--- config.mk ---
export PLATFORM = asap7
export DESIGN_NAME = vga_fb_arbiter
export DESIGN_NICKNAME = d
export VERILOG_FILES = /design/src/rtl/vga_fb_arbiter.sv
export SDC_FILE = /design/constraint.sdc
export NUM_CORES = 1
export LEC_CHECK = 0
export ABC_AREA = 0
export CORE_ASPECT_RATIO = 0.9
export CORE_MARGIN = 2
export CORE_UTILIZATION = 45
export CORNER = BC
export CTS_BUF_LIST = BUFx8_ASAP7_75t_R
export DETAILED_ROUTE_END_ITERATION = 8
export DONT_BUFFER_PORTS = 1
export PLACE_DENSITY = 0.72
export SETUP_SLACK_MARGIN = 5.0
export SLEW_MARGIN = 10
export SYNTH_ARGS = -nofsm -noshare
export SYNTH_HDL_FRONTEND = slang
export SYNTH_SLANG_ARGS = --single-unit
export TNS_END_PERCENT = 5
--- constraint.sdc ---
# times in ps, capacitances in fF
create_clock -name clk -period 540 [get_ports clk]
set_input_delay 162 -clock clk [delete_from_list [all_inputs] [get_ports clk]]
set_output_delay 162 -clock clk [all_outputs]
set_load 5 [all_outputs]
--- src/rtl/vga_fb_arbiter.sv ---
// Single-port frame buffer arbiter: the raster fetch owns the RAM during active video,
// the host gets the RAM in blanking with a two-cycle request/ack transaction.
module vga_fb_arbiter #(
   parameter int H_WIDTH     = 10,
   parameter int V_WIDTH     = 10,
   parameter int H_ACTIVE    = 640,
   parameter int V_ACTIVE    = 480,
   parameter int LEFT_BORDER = 47,
   parameter int TOP_BORDER  = 32,
   parameter int ADDR_WIDTH  = 19,
   parameter int DATA_WIDTH  = 8
) (
   input  logic                  clk,
   input  logic                  rst_n,
   input  logic [H_WIDTH-1:0]    h_count,
   input  logic [V_WIDTH-1:0]    v_count,
   input  logic                  host_req,
   input  logic                  host_we,
   input  logic [ADDR_WIDTH-1:0] host_addr,
   input  logic [DATA_WIDTH-1:0] host_wdata,
   output logic                  host_ack,
   output logic [DATA_WIDTH-1:0] host_rdata,
   output logic [ADDR_WIDTH-1:0] mem_addr,
   output logic                  mem_we,
   output logic [DATA_WIDTH-1:0] mem_wdata,
   input  logic [DATA_WIDTH-1:0] mem_rdata,
   output logic [DATA_WIDTH-1:0] pixel_data,
   output logic [15:0]           host_stall_cnt
);

   localparam logic [H_WIDTH-1:0]    H_LO      = H_WIDTH'(LEFT_BORDER);
   localparam logic [H_WIDTH-1:0]    H_HI      = H_WIDTH'(LEFT_BORDER + H_ACTIVE);
   localparam logic [V_WIDTH-1:0]    V_LO      = V_WIDTH'(TOP_BORDER);
   localparam logic [V_WIDTH-1:0]    V_HI      = V_WIDTH'(TOP_BORDER + V_ACTIVE);
   localparam logic [ADDR_WIDTH-1:0] DISP_LAST = ADDR_WIDTH'(H_ACTIVE * V_ACTIVE - 1);

   typedef enum logic {
      IDLE     = 1'b0,
      HOST_RSP = 1'b1
   } state_t;

   state_t                state;
   logic                  fetch;
   logic                  disp_own;
   logic                  host_grant;
   logic                  disp_q;
   logic                  we_q;
   logic [ADDR_WIDTH-1:0] disp_addr;
   logic [ADDR_WIDTH-1:0] mem_addr_q;
   logic [DATA_WIDTH-1:0] mem_wdata_q;

   assign fetch = (h_count > H_LO) && (h_count <= H_HI) &&
                  (v_count > V_LO) && (v_count <= V_HI);

   // Host handshake: host_req is a level held with its fields until host_ack. A grant
   // happens in the same cycle the RAM is free (IDLE, no fetch); host_ack pulses in the
   // following cycle, and read data is registered into host_rdata at the end of that cycle.
   // Ownership is gated by rst_n so the combinational RAM port stays quiet during reset.
   assign disp_own   = rst_n & fetch;
   assign host_grant = rst_n & (state == IDLE) & host_req & ~fetch;

   assign mem_addr   = disp_own   ? disp_addr  :
                       host_grant ? host_addr  : mem_addr_q;
   assign mem_we     = host_grant & host_we;
   assign mem_wdata  = host_grant ? host_wdata : mem_wdata_q;
   assign pixel_data = disp_q ? mem_rdata : '0;

   always_ff @(posedge clk or negedge rst_n) begin
      if (!rst_n) begin
         mem_addr_q  <= '0;
         mem_wdata_q <= '0;
      end else begin
         mem_addr_q  <= mem_addr;
         mem_wdata_q <= mem_wdata;
      end
   end

   // Display address saturates at the last pixel so a long vertical blank never wraps it.
   always_ff @(posedge clk or negedge rst_n) begin
      if (!rst_n) begin
         disp_addr <= '0;
         disp_q    <= 1'b0;
      end else begin
         disp_q <= fetch;
         if (v_count == '0)
            disp_addr <= '0;
         else if (fetch && (disp_addr != DISP_LAST))
            disp_addr <= disp_addr + 1'b1;
      end
   end

   always_ff @(posedge clk or negedge rst_n) begin
      if (!rst_n) begin
         state          <= IDLE;
         we_q           <= 1'b0;
         host_ack       <= 1'b0;
         host_rdata     <= '0;
         host_stall_cnt <= '0;
      end else begin
         case (state)
            IDLE: begin
               host_ack <= 1'b0;
               if (host_grant) begin
                  we_q     <= host_we;
                  host_ack <= 1'b1;
                  state    <= HOST_RSP;
               end
            end
            HOST_RSP: begin
               host_ack <= 1'b0;
               if (!we_q)
                  host_rdata <= mem_rdata;
               state <= IDLE;
            end
            default: begin
               host_ack <= 1'b0;
               state    <= IDLE;
            end
         endcase

         if (host_ack)
            host_stall_cnt <= '0;
         else if ((state == IDLE) && host_req && fetch && (host_stall_cnt != 16'hFFFF))
            host_stall_cnt <= host_stall_cnt + 16'd1;
      end
   end

endmodule
==> impl_results.md, run 1 <==
* Worst-Skew Late Latency at 41 ps
* Status: complete, no violations
* Max Slew Vio Count at 0
* Share of layout cells above drive strength 1 at 17.3%
* Setup CP Type: primary input to output port
* GRT Total Usage at 6.65%
* Peak supply drop at 0.00241 V
* Final setup viols at 0
* Top post-synthesis cells by area: DFFASRHQNx1, INVx1, AO221x1
* Die Ht at 14.6 um
* Post-synthesis cell type count at 34
* Power Internal at 0.408 mW
* Pwr/cell area at 10200 nW/um2
* Wirelength per Cell at 2.39 um
* Root buf cell: BUFx8
* Placed Area at 60.2 um2
* Post-layout instance area at 62.6 um2
* Total grt overflow at 0
* Yosys warns at 1
* Commonest cells after routing, fill and taps aside: DFFASRHQNx1, TIEHIx1, INVx1
* Final count of hold timing violations at 0
* Clk pwr share at 27.2%
* Initial DRC count at 130
* WP buf/inv at 1
* Avg Cell Area, Syn at 0.146 um2
* Switching part of the total at 36.3%
* Residual DRC at 0
* Worst-Margin Slew at 145 ps
* Vias post-DR at 3926
* Core area at 120 um2
* 1st-pass router iterations at 4
* Clock-pin slew on the worst setup and hold paths at 11 ps
* P&R area growth vs syn at 11.3%
* H-Tree Level Count at 3
* Synth area leader: DFFASRHQNx1
* Mapped Cells at 385
* Cts bufs inserted at 9
* Combinational share of power at 30.4%
* Initial Util at 46.8%
* CP max FO at 10
* Post-CTS Hold Fix Bufs at 0
* Maximum root-to-sink buffer count at 2
* Cell Area, Synth at 56.2 um2
* CP Data Arrival Time at 367 ps
* Buffers added on ports at 0
* Chip width at 15.8 um
* Fmax at 1890 MHz
* CP required at 378 ps
* Slew margin rel. at 54.8%
* Worst hold slack at 43.8 ps
* Post-synth top area share at 49.2%
* Cell Chain, Critical Path: OR5x1 -> OR3x2 -> AO22x2 -> OAI21x1 -> INVx1 -> AO221x1
* RSZ-0062 raised after global routing: yes
* Final Util at 52.0%
* Register bit total from synthesis at 73
* Total of max-cap violations at 0
* Synth async-reset ratio at 100%
* First-pass GRT wire length at 1940 um
* Via density at 7.37
* Fillcell total at 604
* CTS Sinks at 73
* Fin crit period at 529 ps
* Period utilization at 98.0%
* Final Skew at 2.97 ps
* Die ar. at 231 um2
* Setup TNS at 0 ps
* Routability congestion estimate at 0.546
* Largest net degree at the start of global routing at 79
* Critical path capture point type: output port
* Placed wire-length estimate at 961 um
* Slowest cell delay on critical path at 43 ps
* Diode count at 0
* Crit-path leading delay family: compound AO/OA/AOI/OAI gates
* Hold crit path type: register to register
* Crit-path slowest cell: AO221x1
* P_sw at 0.233 mW
* I/O pins at 120
* Cell row count at 38
* Main synth FF type: DFFASRHQNx1
* Static leakage at 27.3 nW
* Seq pwr share at 42.5%
* Final #Nets at 511
* Routed Wire Length at 1270 um
* CTS tree: done
* Vias in the first global route at 3556
* Setup crit start kind: primary input
* DRT antenna net count at 0
* Share of synthesized area occupied by flip-flops and latches at 49.2%
metrics by stage:
step,power (mW),instances,setup WS [ps]
2_1_floorplan,0.456,457,3.52
3_3_place_gp,0.468,516,13.1
4_1_cts,0.645,532,11.4
5_1_grt,0.662,533,3.63
6_report,0.641,533,10.6
3_5_place_dp,0.471,516,11.8
layout make-up:
type / instances / area, um2 / share of cell area, %
inverter: 58 / 2.57 / 4.10
timing repair inverter: 1 / 0.0437 / 0.0699
sequential: 73 / 27.7 / 44.2
tie: 73 / 3.19 / 5.10
clock buffer: 12 / 2.10 / 3.36
timing repair buffer: 3 / 0.262 / 0.419
clock inverter: 4 / 0.219 / 0.350
tap: 76 / 2.22 / 3.54
multi-input combinational: 233 / 24.3 / 38.8
worst reg2reg max path, stage by stage (launching register included):
cell and delay [ps]:
DFFASRHQNx1 58, OR4x1 52, OR5x1 49, NOR3x1 19
OR3x1 40, OR4x1 25, AND3x1 19
final timing paths:
path                                    start            endpoint  slack [ps]  depth (start not counted)
hold / removal             host_stall_cnt[15]  host_stall_cnt[15]          44                          1
setup / recovery                   v_count[4]        mem_addr[16]          11                          6
min in group asynchronous               rst_n      mem_wdata_q[7]         103                          0
max in group asynchronous               rst_n      mem_wdata_q[3]         398                          0
setup reg to reg            host_stall_cnt[0]   host_stall_cnt[9]         262                          6
hold reg to reg            host_stall_cnt[15]  host_stall_cnt[15]          44                          1
power by group through the flow:
stage / Combinational, mW / Clock [mW] / Sequential, mW
final: 0.195 / 0.174 / 0.272
after global routing: 0.203 / 0.184 / 0.275
after CTS: 0.196 / 0.177 / 0.272
after detailed placement: 0.195 / 0 / 0.276
after global placement: 0.194 / 0 / 0.275
after floorplan: 0.188 / 0 / 0.268
cells by family (layout without fill, tap and decap cells):
logic type                count (synthesis)  count (layout)  share of synthesized area, %
and+or+nand+nor                         135             135                          23.0
AOI/OAI and AO/OA                        95              95                          19.4
xor gates and xnor gates                  3               3                         0.856
buffers and inverters                    78              78                          7.52
other                                     1              73                        0.0778
DFF                                      73              73                          49.2
per-layer routing:
metal | part of all wire [%] | vias to the layer above | track usage, % | wire length (um)
M1 | - | 1400 | - | -
M2 | 32 | 2126 | 13.5 | 408
M3 | 45 | 332 | 12.0 | 572
M4 | 16 | 68 | 4.78 | 205
M5 | 6.8 | 0 | 2.76 | 86
M6 | 0 | 0 | 0 | 0
M7 | 0 | - | 0 | 0
repair_timing:
item / in CTS / in global routing
setup buffers: 0 / 0
gates resized for setup: 0 / 0
hold endpoints to repair: 0 / 0
setup endpoints to repair: 0 / 3
synth_stat cells (2+ instances only):
cell / n
XNOR2x2: 3
AND3x1: 18
OR4x1: 16
OR2x2: 5
DFFASRHQNx1: 73
AO21x2: 3
INVx1: 57
OA21x2: 12
OR3x1: 16
AO21x1: 23
OAI21x1: 16
BUFx6f: 2
OR5x1: 5
AND5x1: 3
NOR2x1: 26
AND2x2: 19
AOI211x1: 3
AND4x1: 4
AO221x1: 16
NAND3x1: 3
NAND2x1: 14
BUFx2: 16
OA211x2: 16
AO32x1: 3
NOR3x1: 4
state kept, by name, summed over array words and instances (netlist names):
signal          flops
state               1
mem_addr_q         19
we_q                1
disp_q              1
host_rdata          8
host_stall_cnt     16
mem_wdata_q         8
disp_addr          19
(Power assumes the default switching activity.)
==> run 2: changes to the inputs <==
--- a/config.mk
+++ b/config.mk
@@ -6,6 +6,7 @@
 export NUM_CORES = 1
 export LEC_CHECK = 0
 export ABC_AREA = 0
+export ABC_CLOCK_PERIOD_IN_PS = 540
 export CORE_ASPECT_RATIO = 0.9
 export CORE_MARGIN = 2
 export CORE_UTILIZATION = 45
==> constraint.sdc (replaced) <==
# times in ps, capacitances in fF
create_clock -name clk -period 540 [get_ports clk]
set_input_delay 54 -clock clk [delete_from_list [all_inputs] [get_ports clk]]
set_output_delay 54 -clock clk [all_outputs]
set_load 10 [all_outputs]
==> run 2 against run 1 <==
- first-iteration DRC count rose by 10%
- count of clock-buffer cells in the layout fell by 1
- wire length rose by 3.1%
- clock power barely moved
- global-route usage rose by 0.13 points
- sequential power barely moved
==> impl_results.md, run 2 (same netlist as run 1, synthesis figures left out) <==
* Root buf cell: BUFx8
* Post-CTS Setup Bufs at 0
* Hold crit path type: primary input to register
* Chip width at 15.8 um
* 1st-pass router iterations at 4
* H-Tree Level Count at 3
* Final setup viols at 0
* Via density at 7.56
* Initial DRC count at 143
* I/O pins at 120
* DRT antenna net count at 0
* Die Ht at 14.6 um
* Total grt overflow at 0
* Initial Util at 46.8%
* R2R setup slack at 252 ps
* Commonest cells after routing, fill and taps aside: DFFASRHQNx1, TIEHIx1, INVx1
* Clock-pin slew on the worst setup and hold paths at 13 ps
* Buffers added on ports at 0
* Worst-Skew Late Latency at 41 ps
* Detail Route M4 WL at 181 um
* Placed Area at 59.9 um2
* Setup crit start kind: primary input
* Die ar. at 231 um2
* Final Skew at 2.16 ps
* Fmax at 2640 MHz
* Core area at 120 um2
* Final count of hold timing violations at 0
* Worst R2R Start: state
* Final Non-Filler Cells at 532
* Placed wire-length estimate at 969 um
* Reg2Reg Capture Point: mem_addr_q[10]
* Vias post-DR at 4023
* Cell row count at 38
* Power Internal at 0.402 mW
* CP startpoint: v_count[4]
* Clk pwr share at 24.5%
* CTS Sinks at 73
* Period utilization at 70.2%
* Setup CP Type: primary input to output port
* Peak supply drop at 0.00252 V
* Critical path capture point type: output port
* Wirelength per Cell at 2.47 um
* Worst-Margin Slew at 143 ps
* Max Slew Vio Count at 0
* P&R area growth vs syn at 11.0%
* Switching part of the total at 42.6%
* Share of layout cells above drive strength 1 at 17.8%
* Combinational share of power at 36.5%
* CP max FO at 21
* Post-layout instance area at 62.4 um2
* Critical Path End: mem_addr[0]
* First-pass GRT wire length at 1950 um
* CTS tree: done
* Status: complete, no violations
* P_sw at 0.298 mW
* Placed cells at 513
* Diode count at 0
* Seq pwr share at 38.9%
* M3 Wirelength at 569 um
* Slew margin rel. at 55.2%
* CP required at 486 ps
* Fin crit period at 379 ps
* Final #Nets at 510
* Largest net degree at the start of global routing at 33
* Largest regs: disp_addr: 19 flops, mem_addr_q: 19 flops, host_stall_cnt: 16 flops
* Cts bufs inserted at 9
* Routability congestion estimate at 0.552
* Worst hold slack at 14.0 ps
* Pwr/cell area at 11200 nW/um2
* Static leakage at 27.1 nW
* Residual DRC at 0
* Vias in the first global route at 3509
* M2 WL at 461 um
* FF-to-FF path depth at 4
* CP Data Arrival Time at 325 ps
* Routed Wire Length at 1310 um
* Fin worst setup slack at 161 ps
* Total of max-cap violations at 0
* Setup TNS at 0 ps
* Maximum root-to-sink buffer count at 2
* GRT Total Usage at 6.78%
* RSZ-0062 raised after global routing: no
* Pre-CTS setup slack at 162 ps
[run 2: through the flow]
stage          utilization (%)  total power, mW
6_report                  51.9            0.700
5_1_grt                   51.9            0.722
4_1_cts                   51.9            0.704
3_5_place_dp              49.9            0.528
3_3_place_gp              49.9            0.525
2_1_floorplan                -            0.513
[run 2: routing by layer]
metal	share of wire (%)	GRT usage, %
M2	35	14.6
M3	43	12.2
M4	14	3.44
M5	7.5	3.37
M6	0	0
M7	0	0
[run 2: worst min path at each step]
| stage | startpoint | end | slack, ps | cells past startpoint |
|---|---|---|---|---|
| global placement | host_stall_cnt[15] | host_stall_cnt[15] | 44 | 1 |
| detailed placement | host_stall_cnt[15] | host_stall_cnt[15] | 45 | 1 |
| global route | mem_rdata[3] | host_rdata[3] | 12 | 1 |
| finish | mem_rdata[3] | host_rdata[3] | 14 | 1 |
| CTS | mem_rdata[3] | host_rdata[3] | 13 | 1 |
| floorplan | rst_n | disp_addr[0] | 37 | 0 |
[run 2: worst max-delay path, stage by stage]
cell	delay [ps]
OR5x1	35
OR3x2	31
AO22x2	31
OAI21x1	61
INVx3	37
AO32x1	34
AO21x2	31
[run 2: layout make-up]
type	instances	area [um2]
Sequential cell	73	27.7
Timing Repair Buffer	3	0.219
Fill cell	658	57.8
Multi-Input combinational cell	233	24.3
Tap cell	76	2.22
Clock buffer	11	1.92
Inverter	58	2.57
Tie cell	73	3.19
Clock inverter	5	0.350
[run 2: power groups by stage]
stage                     clock [mW]  combinational, mW  sequential [mW]
after CTS                      0.174              0.257            0.272
after global placement             0              0.251            0.274
after global routing           0.182              0.264            0.275
after floorplan                    0              0.245            0.268
final                          0.172              0.256            0.273
after detailed placement           0              0.253            0.276
[run 2: repair_timing]
action / 4_1_cts / 5_1_grt
hold endpoints to repair: 32 / 0
gates resized for setup: 0 / 0
hold buffers: 3 / 0
